**src/rtl/cpu_pc_stack.sv**
```systemverilog
// Program counter with a return-address stack for call/ret.
// One command per edge, priority load > call > ret > inc; err is a sticky over/underflow flag.
module cpu_pc_stack #(
    parameter int N     = 8,
    parameter int DEPTH = 4,
    localparam int SPW  = $clog2(DEPTH + 1)
) (
    input  logic           clk,
    input  logic           rst,
    input  logic [N-1:0]   d,
    input  logic           load,
    input  logic           inc,
    input  logic           call,
    input  logic           ret,
    input  logic           clr_err,
    output logic [N-1:0]   q,
    output logic [SPW-1:0] sp,
    output logic           full,
    output logic           empty,
    output logic           err
);

    localparam int IW = (DEPTH > 1) ? $clog2(DEPTH) : 1;

    logic [N-1:0]   r_q;
    logic [SPW-1:0] r_sp;
    logic           r_err;
    logic [N-1:0]   r_stack [0:DEPTH-1];

    logic [N-1:0]   w_q_next;
    logic [SPW-1:0] w_sp_next;
    logic           w_err_set;
    logic           w_push;
    logic [SPW-1:0] w_top;
    logic [N-1:0]   w_ret_addr;
    logic           w_full;
    logic           w_empty;

    assign w_full     = (r_sp == SPW'(DEPTH));
    assign w_empty    = (r_sp == '0);
    assign w_top      = r_sp - SPW'(1);
    assign w_ret_addr = r_q + N'(1);

    always_comb begin
        w_q_next  = r_q;
        w_sp_next = r_sp;
        w_err_set = 1'b0;
        w_push    = 1'b0;
        if (load) begin
            w_q_next = d;
        end else if (call) begin
            if (w_full) begin
                w_err_set = 1'b1;
            end else begin
                w_push    = 1'b1;
                w_sp_next = r_sp + SPW'(1);
                w_q_next  = d;
            end
        end else if (ret) begin
            if (w_empty) begin
                w_err_set = 1'b1;
            end else begin
                w_sp_next = w_top;
                w_q_next  = r_stack[w_top[IW-1:0]];
            end
        end else if (inc) begin
            w_q_next = r_q + N'(1);
        end
    end

    always_ff @(posedge clk or posedge rst) begin
        if (rst) begin
            r_q   <= '0;
            r_sp  <= '0;
            r_err <= 1'b0;
        end else begin
            r_q   <= w_q_next;
            r_sp  <= w_sp_next;
            // a new over/underflow wins over a same-cycle clear
            r_err <= w_err_set | (r_err & ~clr_err);
        end
    end

    // Storage is left unreset; entries at or above sp are never read.
    always_ff @(posedge clk) begin
        if (w_push && !rst) begin
            r_stack[r_sp[IW-1:0]] <= w_ret_addr;
        end
    end

    assign q     = r_q;
    assign sp    = r_sp;
    assign err   = r_err;
    assign full  = w_full;
    assign empty = w_empty;

endmodule

```
**config.mk**
```make
export PLATFORM = asap7
export DESIGN_NAME = cpu_pc_stack
export DESIGN_NICKNAME = d
export VERILOG_FILES = /design/src/rtl/cpu_pc_stack.sv
export SDC_FILE = /design/constraint.sdc
export NUM_CORES = 1
export LEC_CHECK = 0
export ABC_AREA = 1
export BUFFER_PORTS_ARGS = -buffer_cell BUFx3_ASAP7_75t_R
export CORE_UTILIZATION = 45
export CORNER = TC
export CTS_CLUSTER_DIAMETER = 40
export CTS_CLUSTER_SIZE = 25
export DETAILED_ROUTE_END_ITERATION = 7
export GPL_TIMING_DRIVEN = 0
export PLACE_DENSITY = 0.71
export SYNTH_ARGS = -nofsm -noshare
export SYNTH_HDL_FRONTEND = slang
export SYNTH_SLANG_ARGS = --single-unit
```
**constraint.sdc**
```tcl
# times in ps, capacitances in fF
create_clock -name clk -period 380 [get_ports clk]
set_clock_uncertainty 20 [all_clocks]
set_input_delay 19 -clock clk [delete_from_list [all_inputs] [get_ports clk]]
set_output_delay 19 -clock clk [all_outputs]
set_load 2 [all_outputs]
```
==> metrics.yaml, run 1 <==
ff2ff_setup_slack_ps: 72
yosysSeqAreaShare_pct: 35.4
grt_pass1_vias: 2601
wire_per_inst_microns: 1.64
mappedNetlistArea_sq_um: 39.2
min_path_type: "in -> reg"
netlist_instances: 296
io_pins: 29
cts-htree-levels: 2
portBuffers: 28
areaGrowthSynthToFinish_pct: 19.0
regArea_sq_um: 13.9
power_frac_clock_pct: 9.7
crit_path_start: "sp[1]$_DFFE_PP0P_"
rows: 34
layout_common_cells: "49 x NOR2x1, 43 x AOI21x1, 34 x BUFx2, 32 x DFFHQNx1, 31 x BUFx3"
clk_pin_slew_ps: 43
diodes: 0
synth_comb_area_leader: "simple AND/OR/NAND/NOR gates"
vias: 2666
crit_chain: "BUFx4f, NOR2x1, INVx1, OA21x2, AOI21x1, NAND2x1, AOI21x1"
grt_usage_pct: 7.30
rsz0062_at_grt: "false"
fillCellCount: 468
worstPathArrival_ps: 326
hold_path.startpoint: "ret"
gr-total-overflow: 0
regToRegStartpoint: "sp[1]$_DFFE_PP0P_"
synth_warnings: 1
power_frac_seq_pct: 38.6
intPower_uw: 446
switching_share_pct: 41.0
vias_per_cell: 6.11
worstSkewPairLatency_ps: 58
layout_setup_ws_ps: 72.5
post-cts-setup-buffers: 0
antenna_left: 0
drv_cap: 0
path_buf_inv: 2
ys_ff_latch: 44
hold_viol: 0
synth_compound_area_share_pct: 26.6
async_reset_ff_share_pct: 27.3
cp.required_ps: 399
dp_hpwl_microns: 559
p_comb_share_pct: 51.7
core-area_sq_um: 85.3
pre_cts_ws_ps: 82.1
dieArea_sq_um: 128
cp-start-kind: "register"
cts-root-buf: "BUFx2"
cts.sinks: 44
synth_xor_area_share_pct: 2.05
cts_tree: "done"
synth_cell_types: 29
timing.hold.ws_ps: 1.90
setup-tns-final_ps: 0
final_common_cell: "NOR2x1"
max_freq_mhz: 3250
powerDensity_mw_per_mm2: 16200
grt_pass1_wl_microns: 1180
synthSimpleGateAreaFrac_pct: 29.2
power.switching_uw: 310
layout-drive-gt1-share_pct: 34.8
cp-end-kind: "register"
worst_pin_slew_ps: 85.3
crit_family: "flip-flops"
numCtsBuffers: 5
synth_top_area_cell: "DFFHQNx1"
crit_path_top_delay_cell: "DFFASRHQNx1"
fin_crit_ps: 308
path_class: "reg -> reg"
yosysTopAreaCellShare_pct: 23.8
grt_max_degree: 14
p_leak_nw: 35.2
syn_avg_cell_area_sq_um: 0.132
fin_nets: 382
die_w_microns: 11.3
ir_worst_vdd_v: 0.00456
ctsLongestPathBuffers: 2
crit_top_cell: "AOI21x1"
start_util_pct: 46.0
synth_ff_type: "DFFHQNx1"
p_total_uw: 755
drcViolationCount: 0
place_congestion: 0.545
status: "finished, final reports clean"
crit_path_max_incr_delay_ps: 84
routed_wirelength_microns: 717
multiInputGateArea_sq_um: 22.7
fin_crit_sh_pct: 80.9
slew-limit-headroom_pct: 73.3
drtIter0Drc: 25
synth_area_leaders: "DFFHQNx1 24%, AOI21x1 13%, DFFASRHQNx1 12%, NOR2x1 11%, OAI21x1 6.2%"
fp.dieH_microns: 11.3
setup-violations-final: 0
slew_violations: 0
dr.pass1.iters: 3
cp_max_fo: 10
synth_adder_area_share_pct: 0
==> synth_stat cells (5+ instances only) <==
master       count
OA21x2          10
AO21x1          22
OR3x1            5
XOR2x2           5
DFFHQNx1        32
DFFASRHQNx1     12
INVx1           20
AOI21x1         43
AND2x2          23
NOR3x1          10
OAI21x1         21
NAND2x1         10
NOR2x1          49
==> worst min-delay path: cells and delay by family <==
kind	cells	cell delay (ps)
AO/OA/AOI/OAI	3	35
buffers and inverters	2	44
==> state kept, by name, summed over array words and instances (netlist names) <==
signal	cells
err	1
q	8
r_stack	32
sp	3
==> layout make-up <==
cell class	instances	area share, %
buffer	10	2.47
clock buffer	7	1.38
clock inverter	1	0.156
inverter	28	3.13
multi-input combinational	213	48.6
sequential	44	29.8
tap	68	4.25
tie	12	1.13
timing repair buffer	53	9.16
==> what timing repair did <==
action                    CTS  global route
hold buffers               25             0
hold endpoints to repair   24             0
resized for setup           0             0
==> metal layers <==
layer	global-route usage (%)	up-vias	routed length, microns
M3	15.1	96	357
M7	0	-	0
M6	0	0	0
M5	1.97	0	20
M1	-	1093	-
M2	16.1	1455	286
M4	2.22	22	53
==> logic make-up after synthesis <==
family / Yosys count
XOR/XNOR: 5
other: 1
buffers and inverters: 38
AND/OR/NAND/NOR: 112
AO/OA/AOI/OAI: 96
flip-flops: 44
==> final timing paths <==
check / to / cells past startpoint
worst max-delay path: q[7]$_DFFE_PP0P_ / 7
worst min-delay path: q[1]$_DFFE_PP0P_ / 5
worst max register to register: q[7]$_DFFE_PP0P_ / 7
worst min register to register: r_stack[2][7]$_DFFE_PP_ / 1
max in group asynchronous: q[0]$_DFFE_PP0P_ / 6
min in group asynchronous: sp[2]$_DFFE_PP0P_ / 6
==> stage by stage <==
stage                     util, %  cell area, sq um  std cells
after global routing         54.7              46.7        436
final                        54.7              46.7        436
after detailed placement     51.7              44.1        403
after floorplan                 -              39.7        307
after global placement       51.7              44.1        403
after CTS                    54.7              46.7        436
==> power groups by stage <==
stage	clock network, mW	logic (mW)	registers [mW]
after floorplan	0	0.331	0.294
after global placement	0	0.384	0.298
after detailed placement	0	0.387	0.299
after CTS	0.0742	0.394	0.292
after global routing	0.0779	0.409	0.295
final	0.0736	0.390	0.291
Note: power is estimated with default switching activity, not from simulation.
==> run 2, diff against run 1 <==
Clock period 380 ps to 290 ps, I/O delays scaled along.
==> run 2 against run 1 <==
Compared with the run above: sequential cell count unchanged; sequential power up 31%; maximum frequency up 10%; setup slack worse by 62 ps; via count up 3.0%; wire length up 2.5%; core utilization up 0.80 points; global-route usage up 0.14 points; clock-buffer cell count unchanged; combinational power up 36%; clock power up 31%; power up 33%; critical path type unchanged.
==> metrics.yaml, run 2 (same netlist as run 1, synthesis figures left out) <==
status: "finished, final reports clean"
areaGrowthSynthToFinish_pct: 20.8
io_pins: 29
min_path_type: "in -> reg"
vias: 2746
fin_nets: 388
die_w_microns: 11.3
crit_path_top_delay_cell: "DFFASRHQNx1"
slew-limit-headroom_pct: 73.2
dp_hpwl_microns: 559
crit_chain: "BUFx12f, INVx3, NAND2x2, NOR2x1, BUFx6f, OAI21x1, OA21x2"
drcViolationCount: 0
start_util_pct: 46.0
grt_max_degree: 14
switching_share_pct: 40.9
layout_common_cells: "47 x NOR2x1, 43 x AOI21x1, 35 x BUFx2, 35 x BUFx3, 32 x DFFHQNx1"
final_common_cell: "NOR2x1"
powerDensity_mw_per_mm2: 21300
slew_violations: 0
rows: 34
fin_crit_ps: 280
place_congestion: 0.545
antenna_left: 0
hold_viol: 0
routed_wirelength_microns: 735
wire_per_inst_microns: 1.66
layout-drive-gt1-share_pct: 36.4
worstSkewPairLatency_ps: 57
ctsLongestPathBuffers: 2
ir_worst_vdd_v: 0.00608
cp_max_fo: 10
vias_per_cell: 6.21
grt_pass1_wl_microns: 1190
core-area_sq_um: 85.3
dieArea_sq_um: 128
cp-end-kind: "register"
multiInputGateArea_sq_um: 22.8
setup-violations-final: 0
fp.dieH_microns: 11.3
design_area_sq_um: 47.3
fin_crit_sh_pct: 96.4
cts_tree: "done"
cts-root-buf: "BUFx2"
power.switching_uw: 411
regToRegStartpoint: "sp[0]$_DFFE_PP0P_"
gr-total-overflow: 0
diodes: 0
grt_pass1_vias: 2628
timing.hold.ws_ps: 1.56
place_area_sq_um: 44.1
power_frac_clock_pct: 9.6
cts.sinks: 44
power_frac_seq_pct: 37.9
crit_path_max_incr_delay_ps: 73
worst_pin_slew_ps: 85.8
p_leak_nw: 36.2
clk_pin_slew_ps: 42
hold_end: "err$_DFF_PP0_"
intPower_uw: 595
grt_usage_pct: 7.43
dr.pass1.iters: 3
drtIter0Drc: 23
p_comb_share_pct: 52.6
cts-htree-levels: 2
post-place-cells: 403
hold_path.startpoint: "clr_err"
r2r_cells: 7
cp.required_ps: 320
fillCellCount: 463
r2r_end: "r_stack[1][7]$_DFFE_PP_"
path_class: "reg -> reg"
hold_depth: 6
worstPathArrival_ps: 310
rsz0062_at_grt: "false"
finalNonFillerCells: 442
cp-start-kind: "register"
max_freq_mhz: 3580
numCtsBuffers: 5
ff2ff_setup_slack_ps: 10
largest_reg_flops: 32
drv_cap: 0
regArea_sq_um: 13.9
portBuffers: 28
==> run 2: how the worst max path moves through the flow <==
stage / from / endpoint / slack, ps / cells after the start
floorplan: sp[1]$_DFFE_PP0P_ / q[7]$_DFFE_PP0P_ / 18 / 7
global placement: sp[1]$_DFFE_PP0P_ / q[7]$_DFFE_PP0P_ / -8 / 7
detailed placement: sp[1]$_DFFE_PP0P_ / q[7]$_DFFE_PP0P_ / -8 / 7
CTS: q[0]$_DFFE_PP0P_ / q[7]$_DFFE_PP0P_ / 5 / 7
global route: sp[0]$_DFFE_PP0P_ / empty / 0.5 / 5
finish: sp[0]$_DFFE_PP0P_ / r_stack[1][7]$_DFFE_PP_ / 10 / 7
==> run 2: routing by layer <==
| layer | wire length [microns] | GRT usage, % | part of all wire (%) |
|---|---|---|---|
| M7 | 0 | 0 | 0 |
| M6 | 0 | 0 | 0 |
| M5 | 19 | 1.97 | 2.6 |
| M4 | 54 | 2.18 | 7.3 |
| M3 | 366 | 15.3 | 50 |
| M2 | 295 | 16.6 | 40 |
==> run 2: layout make-up <==
type / count / area share (%)
tie cells: 12 / 1.11
inverters: 28 / 3.08
plain buffers: 10 / 2.43
clock buffers: 7 / 1.36
multi-input cells: 213 / 48.1
flip-flops and latches: 44 / 29.3
well taps: 68 / 4.19
repair buffers: 59 / 10.2
clock inverters: 1 / 0.154
==> run 2: what timing repair did <==
item	4_1_cts	5_1_grt
gates cloned	0	0
hold buffers	26	0
gates resized for setup	1	1
setup endpoints to repair	11	10
setup buffers	5	0
hold endpoints to repair	24	0
pin swaps	2	1
==> run 2: through the flow <==
stage	power (mW)	setup WS, ps	utilization, %	setup TNS (ps)
2_1_floorplan	0.818	17.9	-	0
3_3_place_gp	0.894	-7.96	51.7	-7.96
3_5_place_dp	0.900	-7.90	51.7	-15.2
4_1_cts	1.01	5.21	55.5	0
5_1_grt	1.04	0.492	55.5	0
6_report	1.01	10.4	55.5	0
==> run 2: critical path, delay by kind of cell, from the launching register on <==
kind,cells,cell delay (ps)
simple gates,2,64
buf+inv,3,76
flops,1,73
compound gates,2,33
==> run 2: power groups by stage <==
stage	sequential, mW	combinational, mW	clock, mW
after global routing	0.386	0.554	0.102
after detailed placement	0.392	0.508	0
after CTS	0.381	0.532	0.0973
after global placement	0.391	0.504	0
final	0.381	0.529	0.0964
after floorplan	0.385	0.433	0
==> run 3, diff against run 2 <==
Settings changed: GPL_TIMING_DRIVEN 0 to default.
Clock period 290 ps to 320 ps, I/O delays scaled along.
==> run 3 against run 2 <==
Compared with the run above: first-iteration DRC count increased by 130%; sequential share of layout area is 0.081 points lower; worst hold slack gained 0.27 ps; die area unchanged; sequential power down 7.6%; core utilization rose by 0.15 points; cell area is 0.28% higher; combinational power is 13% lower; largest cell class unchanged.
==> metrics.yaml, run 3 (same netlist as run 1, synthesis figures left out) <==
path_class: "reg -> out"
m3_length_microns: 373
p_leak_nw: 35.7
cp-end-kind: "primary output"
start_util_pct: 46.0
final_common_cell: "NOR2x1"
fin_crit_ps: 302
areaGrowthSynthToFinish_pct: 21.1
routed_wirelength_microns: 735
routed-wl-m4_microns: 40
grt_max_degree: 14
crit_top_cell: "BUFx3"
dp_hpwl_microns: 571
cp-start-kind: "register"
grt_usage_pct: 7.45
worst_pin_slew_ps: 93.0
ctsLongestPathBuffers: 2
powerDensity_mw_per_mm2: 18900
rows: 34
diodes: 0
cts-root-buf: "BUFx2"
io_pins: 29
multiInputGateArea_sq_um: 22.7
p_total_uw: 899
place_congestion: 0.577
pre_cts_ws_ps: 25.7
layout-drive-gt1-share_pct: 37.3
ir_worst_vdd_v: 0.00595
regArea_sq_um: 13.9
rsz0062_at_grt: "false"
wire_per_inst_microns: 1.63
cp.required_ps: 284
grt_pass1_vias: 2577
worstPathArrival_ps: 266
setup-violations-final: 0
fp.dieH_microns: 11.3
cp_max_fo: 10
setup-tns-final_ps: 0
cts_tree: "done"
largest_reg_flops: 32
dr.pass1.iters: 2
vias: 2733
status: "finished, final reports clean"
dieArea_sq_um: 128
hold_viol: 0
grt_pass1_wl_microns: 1200
wl_m2_microns: 304
core-area_sq_um: 85.3
max_freq_mhz: 3310
numCtsBuffers: 5
gr-total-overflow: 0
fillCellCount: 444
slew_violations: 0
slew-limit-headroom_pct: 70.9
finalNonFillerCells: 451
final_core_util_pct: 55.7
drv_cap: 0
drtIter0Drc: 54
die_w_microns: 11.3
fin_crit_sh_pct: 94.4
cts-htree-levels: 2
cts.sinks: 44
post-place-cells: 403
cts_resized: 0
portBuffers: 28
layout_common_cells: "49 x NOR2x1, 46 x BUFx2, 43 x AOI21x1, 38 x BUFx3, 32 x DFFHQNx1"
antenna_left: 0
layout_setup_ws_ps: 18.0
worstSkewPairLatency_ps: 56
drcViolationCount: 0
fin_nets: 397
crit_path_top_delay_cell: "DFFASRHQNx1"
crit_path_max_incr_delay_ps: 90
min_path_type: "in -> async"
clk_pin_slew_ps: 42
vias_per_cell: 6.06
crit_chain: "NAND2x2, BUFx3, NOR2x2, BUFx3"
run 3: changes by cell type in the layout (fill, tap and decap cells not counted):
cell	change
BUFx2	+11
BUFx3	+3
BUFx6f	-3
NOR2x1	+2
NOR2x2	-2
BUFx12f	-1
BUFx4f	-1
run 3: repair_timing:
| item | CTS | global route |
|---|---|---|
| hold buffers | 40 | 0 |
| setup buffers | 0 | 0 |
| hold endpoints to repair | 24 | 0 |
run 3: worst max-delay path: cells and delay by family (launching register included):
family | cells | cell delay, ps
buf+inv | 2 | 64
flops | 1 | 90
simple gates | 2 | 54
run 3: worst paths after layout:
path / startpoint / end / slack, ps / cells after the start
setup / recovery: sp[0]$_DFFE_PP0P_ / empty / 18 / 4
hold / removal: rst / q[7]$_DFFE_PP0P_ / 2 / 6
setup reg to reg: sp[1]$_DFFE_PP0P_ / r_stack[1][7]$_DFFE_PP_ / 22 / 6
hold reg to reg: r_stack[1][2]$_DFFE_PP_ / r_stack[1][2]$_DFFE_PP_ / 33 / 1
max in group asynchronous: rst / q[1]$_DFFE_PP0P_ / 253 / 6
min in group clk: clr_err / err$_DFF_PP0_ / 3 / 6
run 3: metal layers:
layer | track usage (%) | vias to the layer above | part of all wire [%]
M1 | - | 1123 | -
M2 | 16.8 | 1507 | 41
M3 | 15.6 | 84 | 51
M4 | 1.83 | 19 | 5.4
M5 | 1.83 | 0 | 2.3
M6 | 0 | 0 | 0
M7 | 0 | - | 0
run 3: area by class of cell:
type / instances / area share, %
multi-input combinational: 213 / 47.8
clock buffer: 7 / 1.35
sequential: 44 / 29.2
clock inverter: 1 / 0.154
timing repair buffer: 78 / 13.1
tap: 68 / 4.18
tie: 12 / 1.11
inverter: 28 / 3.07
run 3: where the power goes:
group | internal, mW | switching (mW)
Sequential | 0.288 | 0.0635
Combinational | 0.208 | 0.253
Clock | 0.0334 | 0.0531
Total | 0.530 | 0.370
run 3: metrics by stage:
step / hold slack [ps] / area (sq um)
finish: 1.84 / 47.5
global route: 1.34 / 47.5
CTS: 2.24 / 47.5
detailed placement: 8.02 / 43.8
global placement: 7.82 / 43.8
floorplan: -12.2 / 39.7
